<file path="config.mk">
export PLATFORM = asap7
export DESIGN_NAME = y_fetch_seq_flat
export DESIGN_NICKNAME = d
export VERILOG_FILES = /design/src/rtl/y_fetch_seq_if.sv /design/src/rtl/y_fetch_seq.sv /design/src/flat_wrapper.sv
export SDC_FILE = /design/constraint.sdc
export NUM_CORES = 1
export LEC_CHECK = 0
export BUFFER_PORTS_ARGS = -buffer_cell BUFx2_ASAP7_75t_R
export CORE_ASPECT_RATIO = 1.1
export CORE_MARGIN = 1
export CORE_UTILIZATION = 50
export CORNER = BC
export CTS_BUF_LIST = BUFx4_ASAP7_75t_R BUFx8_ASAP7_75t_R BUFx16f_ASAP7_75t_R
export CTS_CLUSTER_SIZE = 20
export DETAILED_ROUTE_END_ITERATION = 7
export PLACE_DENSITY = 0.8
export SYNTH_ARGS = -nofsm -noshare
export SYNTH_HDL_FRONTEND = slang
export SYNTH_SLANG_ARGS = --single-unit
</file>
<file path="constraint.sdc">
# times in ps, capacitances in fF
create_clock -name clk -period 557 [get_ports clk]
set_input_delay 83.55 -clock clk [delete_from_list [all_inputs] [get_ports clk]]
set_output_delay 83.55 -clock clk [all_outputs]
set_load 0.5 [all_outputs]
</file>
<file path="src/rtl/y_fetch_seq_if.sv">
// Fetch-stage bus bundle: the instruction-memory request/acknowledge channel
// and the downstream instruction valid/ready channel.
//   imem_req   : fetch request (driven by fetch stage)
//   imem_addr  : fetch address (driven by fetch stage)
//   imem_ack   : memory returns data this cycle (driven by memory)
//   imem_rdata : instruction word, valid with imem_ack (driven by memory)
//   ins_valid  : ins holds a fetched instruction (driven by fetch stage)
//   ins        : fetched instruction (driven by fetch stage)
//   ins_ready  : downstream accepts ins this cycle (driven by consumer)
// master = fetch stage side, slave = memory/consumer side.
interface y_fetch_seq_if #(
  parameter int WIDTH = 32,
  parameter int ILEN  = 32
);
  logic             imem_req;
  logic [WIDTH-1:0] imem_addr;
  logic             imem_ack;
  logic [ILEN-1:0]  imem_rdata;
  logic             ins_valid;
  logic [ILEN-1:0]  ins;
  logic             ins_ready;

  modport master (
    output imem_req, imem_addr, ins_valid, ins,
    input  imem_ack, imem_rdata, ins_ready
  );

  modport slave (
    input  imem_req, imem_addr, ins_valid, ins,
    output imem_ack, imem_rdata, ins_ready
  );
endinterface

</file>
<file path="src/rtl/y_fetch_seq.sv">
// Sequential instruction-fetch stage. Holds the PC, runs a req/ack handshake
// to instruction memory and presents the fetched word downstream with
// valid/ready. Supports branch/jump redirect and halt.
// Ports:
//   clk, rst_n       : clock, synchronous active-low reset
//   bus (master)     : imem_req/imem_addr/imem_ack/imem_rdata and
//                      ins_valid/ins/ins_ready
//   pc, pc_plus4     : current PC and PC+4 (combinational, wraps)
//   redirect         : load redirect_target (low 2 bits forced to 0)
//   halt             : stop fetching after the current instruction
module y_fetch_seq #(
  parameter int               WIDTH    = 32,
  parameter logic [WIDTH-1:0] RESET_PC = {WIDTH{1'b0}},
  parameter int               ILEN     = 32
) (
  input  logic             clk,
  input  logic             rst_n,
  y_fetch_seq_if.master    bus,
  output logic [WIDTH-1:0] pc,
  output logic [WIDTH-1:0] pc_plus4,
  input  logic             redirect,
  input  logic [WIDTH-1:0] redirect_target,
  input  logic             halt
);

  typedef enum logic [1:0] {
    ST_IDLE   = 2'b00,
    ST_REQ    = 2'b01,
    ST_HOLD   = 2'b10,
    ST_HALTED = 2'b11
  } state_t;

  localparam logic [WIDTH-1:0] ALIGN_MASK = {{(WIDTH-2){1'b1}}, 2'b00};
  localparam logic [WIDTH-1:0] PC_STEP    = {{(WIDTH-3){1'b0}}, 3'b100};

  state_t           state_q, state_d;
  logic [WIDTH-1:0] pc_q, pc_d;
  logic [ILEN-1:0]  ins_q, ins_d;
  logic             req_q, req_d;
  logic             valid_q, valid_d;
  logic [WIDTH-1:0] target_s;
  logic [WIDTH-1:0] pc_inc_s;

  // Word-aligned redirect target and sequential next PC (wraps naturally).
  always_comb begin
    target_s = redirect_target & ALIGN_MASK;
    pc_inc_s = pc_q + PC_STEP;
  end

  // Next-state, next-PC and instruction-capture logic.
  always_comb begin
    state_d = state_q;
    pc_d    = pc_q;
    ins_d   = ins_q;
    case (state_q)
      // Single bubble after reset; redirect is deliberately ignored here.
      ST_IDLE: begin
        state_d = ST_REQ;
      end
      ST_REQ: begin
        if (redirect) begin
          // Any same-cycle ack is discarded: ins is not updated.
          pc_d    = target_s;
          state_d = halt ? ST_HALTED : ST_REQ;
        end else if (bus.imem_ack) begin
          ins_d   = bus.imem_rdata;
          state_d = ST_HOLD;
        end else if (halt) begin
          state_d = ST_HALTED;
        end else begin
          state_d = ST_REQ;
        end
      end
      ST_HOLD: begin
        if (redirect) begin
          // Consumed or not, the redirect target wins over pc+4.
          pc_d    = target_s;
          state_d = halt ? ST_HALTED : ST_REQ;
        end else if (bus.ins_ready) begin
          pc_d    = pc_inc_s;
          state_d = halt ? ST_HALTED : ST_REQ;
        end else begin
          state_d = ST_HOLD;
        end
      end
      ST_HALTED: begin
        if (redirect) begin
          pc_d    = target_s;
          state_d = halt ? ST_HALTED : ST_REQ;
        end else begin
          state_d = ST_HALTED;
        end
      end
      default: begin
        state_d = ST_IDLE;
      end
    endcase
    // Outputs are registered from the next state so they are pure Moore.
    req_d   = (state_d == ST_REQ);
    valid_d = (state_d == ST_HOLD);
  end

  // State, PC, instruction and output registers with synchronous reset.
  always_ff @(posedge clk) begin
    if (!rst_n) begin
      state_q <= ST_IDLE;
      pc_q    <= RESET_PC & ALIGN_MASK;
      ins_q   <= {ILEN{1'b0}};
      req_q   <= 1'b0;
      valid_q <= 1'b0;
    end else begin
      state_q <= state_d;
      pc_q    <= pc_d;
      ins_q   <= ins_d;
      req_q   <= req_d;
      valid_q <= valid_d;
    end
  end

  assign bus.imem_req  = req_q;
  assign bus.imem_addr = pc_q;
  assign bus.ins_valid = valid_q;
  assign bus.ins       = ins_q;
  assign pc            = pc_q;
  assign pc_plus4      = pc_inc_s;

endmodule

</file>
<file path="src/flat_wrapper.sv">
// flat-port wrapper written by rule: the top's interface ports become plain ports
module y_fetch_seq_flat 
#(
  parameter int               WIDTH    = 32,
  parameter logic [WIDTH-1:0] RESET_PC = {WIDTH{1'b0}},
  parameter int               ILEN     = 32
)
  (clk, rst_n, pc, pc_plus4, redirect, redirect_target, halt, bus_imem_req, bus_imem_addr, bus_ins_valid, bus_ins, bus_imem_ack, bus_imem_rdata, bus_ins_ready);
  y_fetch_seq_if #(.WIDTH(WIDTH), .ILEN(ILEN)) bus_i ();
  input  logic clk;
  input  logic rst_n;
  output logic [WIDTH-1:0] pc;
  output logic [WIDTH-1:0] pc_plus4;
  input  logic redirect;
  input  logic [WIDTH-1:0] redirect_target;
  input  logic halt;
  output wire logic [$bits(bus_i.imem_req)-1:0] bus_imem_req;
  output wire logic [$bits(bus_i.imem_addr)-1:0] bus_imem_addr;
  output wire logic [$bits(bus_i.ins_valid)-1:0] bus_ins_valid;
  output wire logic [$bits(bus_i.ins)-1:0] bus_ins;
  input wire logic [$bits(bus_i.imem_ack)-1:0] bus_imem_ack;
  input wire logic [$bits(bus_i.imem_rdata)-1:0] bus_imem_rdata;
  input wire logic [$bits(bus_i.ins_ready)-1:0] bus_ins_ready;
  assign bus_imem_req = bus_i.imem_req;
  assign bus_imem_addr = bus_i.imem_addr;
  assign bus_ins_valid = bus_i.ins_valid;
  assign bus_ins = bus_i.ins;
  assign bus_i.imem_ack = bus_imem_ack;
  assign bus_i.imem_rdata = bus_imem_rdata;
  assign bus_i.ins_ready = bus_ins_ready;
  y_fetch_seq #(.WIDTH(WIDTH), .RESET_PC(RESET_PC), .ILEN(ILEN)) u_core (.clk(clk), .rst_n(rst_n), .bus(bus_i), .pc(pc), .pc_plus4(pc_plus4), .redirect(redirect), .redirect_target(redirect_target), .halt(halt));
endmodule
</file>
==> results of run 1 <==
[sequential cells by signal (all words and copies together), names as in the netlist]
register              flops
u_core.bus.ins           32
u_core.bus.imem_req       1
u_core.state_q            2
u_core.bus.ins_valid      1
u_core.bus.imem_addr     30
[through the flow]
| step | hold slack, ps | instances |
|---|---|---|
| after CTS | 48.74 | 729 |
| final | 49.00 | 729 |
| after global routing | 49.84 | 729 |
| after detailed placement | 48.49 | 715 |
| after global placement | 47.60 | 714 |
| after floorplan | 46.37 | 512 |
[routing by layer]
layer | part of all wire (%) | vias to the layer above
M1 | - | 1934
M2 | 37 | 2461
M3 | 45 | 350
M4 | 14 | 93
M5 | 4.9 | 0
M6 | 0 | 0
M7 | 0 | -
[Yosys cell counts (all sizes together)]
master  number
OA21        43
BUF         71
NAND3        2
AO31         2
AO22         2
NAND2       38
TIELO        1
INV         69
DFFHQN      66
AND3        17
AND2        24
OR5          7
AOI211       2
AO221        1
OR3         19
AND4        13
OR4         13
NOR3         1
OAI21        6
AO21        23
OA22         1
XOR2         1
OA211       37
XNOR2       20
OR2          4
NOR2        16
AO32         1
AOI21        7
[cell type report]
cell class,count,area [sq um]
clock buffer,12,1.443
clock inverter,2,0.1458
fill,620,41.92
inverter,69,3.018
multi-input combinational,300,31.51
sequential,66,19.25
tap,82,2.391
tie,6,0.2624
timing repair buffer,192,14.24
[cell families after synthesis]
family / count (synthesis) / synth area share [%]
and+or+nand+nor: 154 / 24.32
other: 1 / 0.07384
buffers and inverters: 140 / 14.28
AOI/OAI and AO/OA: 125 / 23.16
DFF: 66 / 32.49
xor gates and xnor gates: 21 / 5.685
[power by group through the flow]
stage	registers [uW]	clock network, uW	logic [uW]
after floorplan	214	0	84.3
after global placement	217	0	118
after detailed placement	217	0	120
after CTS	212	129	121
after global routing	212	133	126
final	212	127	120
[critical path, delay by kind of cell, from the launching register on]
kind	cells	cell delay, ps
AND/OR/NAND/NOR	3	152
buffers and inverters	1	12
XOR/XNOR	1	25
flip-flops	1	56
[worst paths after layout]
kind / start / endpoint / slack, ps / cells past startpoint
setup / recovery: u_core.bus.imem_addr[2] / pc_plus4[22] / 177 / 5
hold / removal: u_core.bus.imem_addr[31] / u_core.bus.imem_addr[31] / 49 / 2
setup reg to reg: u_core.bus.imem_addr[2] / u_core.bus.imem_addr[22] / 294 / 5
hold reg to reg: u_core.bus.imem_addr[31] / u_core.bus.imem_addr[31] / 49 / 2
==> results.py, run 1 <==
metrics = {
    "critical_path": {
        "slowest_stage": "OR5x1",
        "required_ps": 473,
        "end_kind": "output port",
        "worstPathMaxFanout": 14,
        "cp-start-kind": "flip-flop",
        "critical-path-max-stage-delay_ps": 61,
        "worstPathCellList": "OR5x1 > OR3x2 > OR3x1 > XNOR2x2 > BUFx2",
        "critPathKind": "reg -> out",
        "cp.arrival_ps": 297,
    },
    "floorplanning": {
        "rows": 41,
        "die_x_um": 12.38,
        "dieArea_sq_um": 166.1,
        "io_pins": 200,
        "coreArea_sq_um": 114.2,
        "die_y_um": 13.42,
        "start_util_pct": 51.88,
    },
    "logic_synthesis": {
        "postSynthAreaPerCell_sq_um": 0.1168,
        "synth.distinct_cells": 36,
        "syn_inst": 507,
        "synthesis.area_sq_um": 59.24,
        "synth_seq_cells": 66,
        "yosysTopAreaCellShare_pct": 32.49,
        "seq_area_frac_synth_pct": 32.49,
        "yosys_warnings": 1,
        "synth_top_area_cell": "DFFHQNx1",
        "synth.area.top_cells": "DFFHQNx1 (32%), BUFx2 (7.9%), OA21x2 (7.4%)",
    },
    "worst_hold_path": {
        "hold_class": "reg -> reg",
    },
    "timing": {
        "setup_violations": 0,
        "slew_headroom_pct": 29.73,
        "slew_viol_final": 0,
        "fmax_mhz": 2629,
        "fin_tns_setup_ps": 0,
        "fin_skew_ps": 2.725,
        "rsz0062_at_grt": "false",
        "finalWorstSetupSlack_ps": 176.6,
        "hold_violations": 0,
        "tightest_slew_ps": 224.9,
        "min_period_over_period_pct": 68.30,
        "layout_min_cycle_time_ps": 380.4,
    },
    "placed_design": {
        "routabilityCongestion": 0.5700,
        "portBuffers": 191,
        "dp_hpwl_um": 1040,
        "pre_cts_ws_ps": 227.9,
        "placed_area_sq_um": 70.67,
    },
    "pwr": {
        "ir_worst_vdd_mv": 2.454,
        "combPwrFrac_pct": 26.2,
        "powerDensity_nw_per_um2": 6354,
        "swShare_pct": 27.35,
        "internal-power_uw": 333.5,
        "power_uw": 459.1,
        "p_switching_uw": 125.6,
        "seqPwrFrac_pct": 46.1,
        "p_leak_uw": 0.04532,
        "clockPowerShare_pct": 27.7,
    },
    "route": {
        "drc": 0,
        "drt_first_pass_iters": 4,
        "wl_m3_um": 629,
        "wl_m4_um": 191,
        "wl_m2_um": 519,
        "vias": 4838,
        "wl_um": 1409,
        "viasPerCell": 6.636,
        "drt-initial-drc-count": 79,
        "ant_nets": 0,
        "wl_per_cell_um": 1.933,
    },
    "clock_network": {
        "cts_tree": "done",
        "holdBufCountCts": 0,
        "cts_resized": 0,
        "cts.reportedPaths.clkPinSlew_ps": 16,
        "clockBufferDepth": 2,
        "cts_setup_buffers": 0,
        "root_buffer": "BUFx4",
        "cts.sinks": 66,
        "cts_buffers": 9,
        "cts-htree-levels": 3,
        "clock_latency_ps": 46,
    },
    "grt": {
        "use_m2_pct": 22.16,
        "grt_util_m3_pct": 18.84,
        "gr-usage-all-layers_pct": 9.982,
        "grt_pass1_wl_um": 2188,
        "grt_max_degree": 72,
        "busiest_layer": "M2",
        "grt_pass1_vias": 4644,
        "overflow": 0,
        "grtUsagem4_pct": 4.496,
    },
    "layout": {
        "post-route-util_pct": 63.29,
        "mostFrequentLayoutCells": "BUFx2 (191), INVx1 (69), DFFHQNx1 (66), OA21x2 (43), NAND2x1 (38)",
        "syn_to_final_growth_pct": 21.98,
        "final_common_cell": "BUFx2",
        "finalNetCount": 714,
        "antenna_cells": 0,
        "final_layout_size_suffix_gt1_share_pct": 53.48,
        "fin_area_sq_um": 72.26,
    },
    "status": {
        "status": "complete, no violations",
    },
    "flow_run": {
        "cap_violations": 0,
    },
}
Note: power is estimated with default switching activity, not from simulation.
==> run 2: changes to the inputs <==
==> constraint.sdc (replaced) <==
# times in ps, capacitances in fF
create_clock -name clk -period 350 [get_ports clk]
set_input_delay 52.5 -clock clk [delete_from_list [all_inputs] [get_ports clk]]
set_output_delay 52.5 -clock clk [all_outputs]
set_load 0.5 [all_outputs]
==> run 2 against run 1 <==
Net effect: global-route usage down 0.072 points; core utilization rose by 0.28 points; clock skew up 0.77 ps; design area up 0.44%; cell count grew 0.82%.
==> results.py, run 2 (same netlist as run 1, synthesis figures left out) <==
metrics = {
    "floorplanning": {
        "start_util_pct": 51.88,
        "rows": 41,
        "io_pins": 200,
        "die_y_um": 13.42,
        "die_x_um": 12.38,
        "coreArea_sq_um": 114.2,
        "dieArea_sq_um": 166.1,
    },
    "clock_network": {
        "clock_latency_ps": 46,
        "holdBufCountCts": 0,
        "cts_buffers": 9,
        "cts.sinks": 66,
        "clockBufferDepth": 2,
        "cts_resized": 0,
        "cts-htree-levels": 3,
        "cts.reportedPaths.clkPinSlew_ps": 18,
        "root_buffer": "BUFx4",
        "cts_tree": "done",
        "cts_setup_buffers": 0,
    },
    "timing": {
        "layout_min_cycle_time_ps": 322.0,
        "rsz0062_at_grt": "false",
        "tightest_slew_ps": 163.5,
        "min_period_over_period_pct": 92.00,
        "fin_tns_setup_ps": 0,
        "slew_headroom_pct": 48.91,
        "setup_violations": 0,
        "hold_violations": 0,
        "fin_skew_ps": 3.490,
        "fmax_mhz": 3105,
        "slew_viol_final": 0,
    },
    "route": {
        "wl_per_cell_um": 1.899,
        "viasPerCell": 6.707,
        "drt_first_pass_iters": 3,
        "wl_um": 1396,
        "vias": 4930,
        "drc": 0,
        "ant_nets": 0,
        "drt-initial-drc-count": 73,
    },
    "grt": {
        "overflow": 0,
        "grt_pass1_vias": 4644,
        "grt_max_degree": 52,
        "gr-usage-all-layers_pct": 9.910,
        "grt_pass1_wl_um": 2167,
    },
    "critical_path": {
        "cp.depth": 5,
        "cp-start-kind": "flip-flop",
        "cp_top_family": "simple AND/OR/NAND/NOR gates",
        "critPathCapture": "pc_plus4[22]",
        "reg2reg_slack_ps": 115,
        "critPathKind": "reg -> out",
        "crit_buf_inv": 1,
        "r2r_end": "u_core.bus.imem_addr[22]",
        "cp-startpoint": "u_core.bus.imem_addr[10]",
        "worstPathMaxFanout": 14,
        "slowest_stage": "DFFHQNx1",
        "end_kind": "output port",
        "critical-path-max-stage-delay_ps": 54,
        "reg2regPathDepth": 5,
        "required_ps": 298,
        "timing.rr.start": "u_core.bus.imem_addr[8]",
        "cp.arrival_ps": 270,
        "worstPathCellList": "OR5x1 > OR3x2 > OR3x1 > XNOR2x2 > BUFx2",
    },
    "layout": {
        "antenna_cells": 0,
        "fill_cells": 639,
        "mostFrequentLayoutCells": "BUFx2 (191), INVx1 (69), DFFHQNx1 (66), OA21x2 (43), NAND2x1 (38)",
        "fin_area_sq_um": 72.58,
        "final_common_cell": "BUFx2",
        "final_layout_size_suffix_gt1_share_pct": 53.91,
        "seqCellArea_sq_um": 19.25,
        "syn_to_final_growth_pct": 22.52,
        "finalNetCount": 718,
        "largest_reg_flops": 32,
        "multi_input_area_sq_um": 31.51,
    },
    "status": {
        "status": "complete, no violations",
    },
    "placed_design": {
        "placed_area_sq_um": 70.84,
        "portBuffers": 191,
        "dp_hpwl_um": 1051,
        "routabilityCongestion": 0.5672,
    },
    "flow_run": {
        "cap_violations": 0,
    },
    "worst_hold_path": {
        "worst_hold_startpoint": "bus_ins_ready",
        "hold_class": "in -> reg",
    },
    "pwr": {
        "ir_worst_vdd_mv": 5.493,
        "powerDensity_nw_per_um2": 10110,
        "p_leak_uw": 0.04580,
    },
}
run 2: cell types whose count changed in the layout (fill, tap and decap cells not counted), sizes merged:
| cell | before | now |
|---|---|---|
| BUF | 204 | 208 |
| INV | 71 | 73 |
run 2: how the worst min path moves through the flow:
stage | endpoint | slack, ps | depth (start not counted)
2_1_floorplan | u_core.bus.imem_addr[31] | 46 | 2
3_3_place_gp | u_core.bus.imem_addr[31] | 48 | 2
3_5_place_dp | u_core.bus.imem_addr[31] | 49 | 2
4_1_cts | u_core.bus.ins[26] | 24 | 2
5_1_grt | u_core.bus.ins[30] | 23 | 2
6_report | u_core.state_q[0] | 26 | 3
run 2: layer usage:
| metal | wire length, um | track usage (%) | share of wire, % |
|---|---|---|---|
| M3 | 621 | 18.49 | 44 |
| M7 | 0 | 0 | 0 |
| M2 | 482 | 21.61 | 35 |
| M4 | 219 | 5.103 | 16 |
| M6 | 0 | 0 | 0 |
| M5 | 72 | 3.759 | 5.2 |
run 2: final cells by class:
class	instances	share of cell area (%)
Tap cell	82	3.294
Inverter	69	4.158
Timing Repair Buffer	196	19.87
Clock buffer	12	1.989
Multi-Input combinational cell	300	43.41
Clock inverter	4	0.4018
Sequential cell	66	26.52
Tie cell	6	0.3616
run 2: worst reg2reg max path, stage by stage (launching register included):
cell and delay, ps:
DFFHQNx1 56, OR5x1 46, OR3x2 46, OR3x1 40, NAND3x1 16, AND4x1 24
run 2: power breakdown:
part	switching [uW]	internal, uW	total, uW	leakage, uW
Clock	105	105	210	0.00134
Combinational	74.6	113	188	0.0337
Sequential	24.7	312	336	0.0107
Total	204	530	734	0.0458
run 2: through the flow:
| step | worst slack, ps | instances | hold WS [ps] | util [%] | total power (uW) |
|---|---|---|---|---|---|
| final | 27.98 | 735 | 25.61 | 63.57 | 733.6 |
| after detailed placement | 79.38 | 719 | 49.02 | 62.05 | 533.6 |
| after CTS | 28.17 | 735 | 24.36 | 63.57 | 736.9 |
| after global routing | 20.66 | 735 | 23.03 | 63.57 | 754.6 |
| after floorplan | 101.7 | 512 | 46.37 | - | 474.9 |
| after global placement | 79.41 | 719 | 47.64 | 62.05 | 531.8 |
==> run 3: changes to the inputs <==
--- a/config.mk
+++ b/config.mk
@@ -10,7 +10,7 @@
 export CORE_MARGIN = 1
 export CORE_UTILIZATION = 50
 export CORNER = BC
-export CTS_BUF_LIST = BUFx4_ASAP7_75t_R BUFx8_ASAP7_75t_R BUFx16f_ASAP7_75t_R
+export CTS_BUF_LIST = BUFx4_ASAP7_75t_R BUFx8_ASAP7_75t_R
 export CTS_CLUSTER_SIZE = 20
 export DETAILED_ROUTE_END_ITERATION = 7
 export PLACE_DENSITY = 0.8
==> constraint.sdc (replaced) <==
# times in ps, capacitances in fF
create_clock -name clk -period 350 [get_ports clk]
set_input_delay 52.5 -clock clk [delete_from_list [all_inputs] [get_ports clk]]
set_output_delay 52.5 -clock clk [all_outputs]
set_load 5 [all_outputs]
==> run 3 against run 2 <==
Net effect: non-clock buffer count is 1 higher; maximum frequency is 2.7% lower; hold slack better by 0.25 ps; sequential cell count stayed put; critical path depth stayed put; via count is 0.69% lower; sequential share of layout area hardly changed; count of clock-buffer cells in the layout is 1 higher; setup slack worse by 8.8 ps; first-iteration DRC count is 9.6% lower; global-route usage is 0.30 points higher; clock skew is 0.52 ps lower; largest cell class unchanged.
==> results.py, run 3 (same netlist as run 1, synthesis figures left out) <==
metrics = {
    "status": {
        "status": "complete, no violations",
    },
    "clock_network": {
        "cts_setup_buffers": 0,
        "cts_resized": 0,
        "holdBufCountCts": 0,
        "root_buffer": "BUFx4",
        "clockBufferDepth": 2,
        "cts-htree-levels": 3,
        "cts_tree": "done",
        "cts.reportedPaths.clkPinSlew_ps": 16,
        "cts_buffers": 9,
        "clock_latency_ps": 46,
        "cts.sinks": 66,
    },
    "grt": {
        "overflow": 0,
        "gr-usage-all-layers_pct": 10.21,
        "grt_max_degree": 50,
        "grt_pass1_vias": 4820,
        "grt_pass1_wl_um": 2225,
    },
    "timing": {
        "slew_viol_final": 0,
        "fmax_mhz": 3023,
        "fin_skew_ps": 2.968,
        "setup_violations": 0,
        "min_period_over_period_pct": 94.52,
        "hold_slack_ps": 25.86,
        "rsz0062_at_grt": "false",
        "tightest_slew_ps": 169.8,
        "finalWorstSetupSlack_ps": 19.17,
        "layout_min_cycle_time_ps": 330.8,
        "hold_violations": 0,
        "fin_tns_setup_ps": 0,
        "slew_headroom_pct": 46.94,
    },
    "critical_path": {
        "end_kind": "output port",
        "cp-start-kind": "flip-flop",
        "required_ps": 298,
        "worstPathMaxFanout": 14,
        "cp.arrival_ps": 278,
        "critPathKind": "reg -> out",
    },
    "floorplanning": {
        "rows": 41,
        "die_y_um": 13.42,
        "io_pins": 200,
        "start_util_pct": 51.88,
        "coreArea_sq_um": 114.2,
        "die_x_um": 12.38,
        "dieArea_sq_um": 166.1,
    },
    "worst_hold_path": {
        "hold_class": "in -> reg",
    },
    "pwr": {
        "power_uw": 788.1,
        "ir_worst_vdd_mv": 4.444,
        "p_leak_uw": 0.04569,
        "powerDensity_nw_per_um2": 10880,
    },
    "layout": {
        "largest_reg_flops": 32,
        "final_common_cell": "BUFx2",
        "finalNetCount": 719,
        "fin_area_sq_um": 72.45,
        "mostFrequentLayoutCells": "BUFx2 (191), INVx1 (69), DFFHQNx1 (66), OA21x2 (43), NAND2x1 (38)",
        "syn_to_final_growth_pct": 22.30,
        "antenna_cells": 0,
        "final_layout_size_suffix_gt1_share_pct": 53.98,
    },
    "route": {
        "drt_first_pass_iters": 3,
        "ant_nets": 0,
        "viasPerCell": 6.652,
        "wl_per_cell_um": 1.924,
        "drc": 0,
        "wl_um": 1416,
        "drt-initial-drc-count": 66,
        "vias": 4896,
    },
    "flow_run": {
        "cap_violations": 0,
    },
    "placed_design": {
        "placed_area_sq_um": 70.93,
        "routabilityCongestion": 0.5674,
        "dp_hpwl_um": 1070,
        "portBuffers": 191,
        "pre_cts_ws_ps": 70.97,
    },
}
==> run 3: cell types whose count changed in the layout (fill, tap and decap cells not counted) <==
| cell | delta |
|---|---|
| BUFx3 | +1 |
| INVx5 | -1 |
| BUFx4 | +4 |
| BUFx8 | -3 |
==> run 3: area by class of cell <==
class	instances	area [sq um]
fillers	609	41.73
multi-input cells	300	31.51
flip-flops and latches	66	19.25
repair buffers	197	14.51
inverters	69	3.018
well taps	82	2.391
clock buffers	13	1.327
tie cells	6	0.2624
clock inverters	3	0.1895
==> run 3: worst paths after layout <==
check / slack [ps] / from / end / cells past startpoint
setup / recovery: 19 / u_core.bus.imem_addr[10] / pc_plus4[22] / 5
hold / removal: 26 / bus_imem_rdata[6] / u_core.bus.ins[6] / 2
setup reg to reg: 115 / u_core.state_q[0] / u_core.bus.imem_addr[17] / 5
hold reg to reg: 50 / u_core.bus.imem_addr[31] / u_core.bus.imem_addr[31] / 2
==> run 3: worst max-delay path, cell delays in order (launching register included) <==
cell and delay, ps:
DFFHQNx1 55, OR5x1 47, OR3x2 46, OR3x1 38, XNOR2x2 25, BUFx2 19
==> run 3: layer usage <==
layer	wire (um)	part of all wire, %	vias up	GRT usage [%]
M1	-	-	1946	-
M2	485	34	2506	21.64
M3	649	46	353	19.77
M4	212	15	91	5.128
M5	69	4.9	0	3.684
M6	0	0	0	0
M7	0	0	-	0
==> run 3: report_power, final <==
part           leakage [uW]  switching, uW  internal [uW]
Clock               0.00110           98.5           91.2
Combinational        0.0339            147            115
Sequential           0.0107           24.8            312
Total                0.0457            270            518
==> run 3: per-stage QoR <==
stage                     util [%]  std cells
after CTS                    63.45        736
final                        63.45        736
after detailed placement     62.12        720
after floorplan                  -        512
after global routing         63.45        736
after global placement       62.12        720
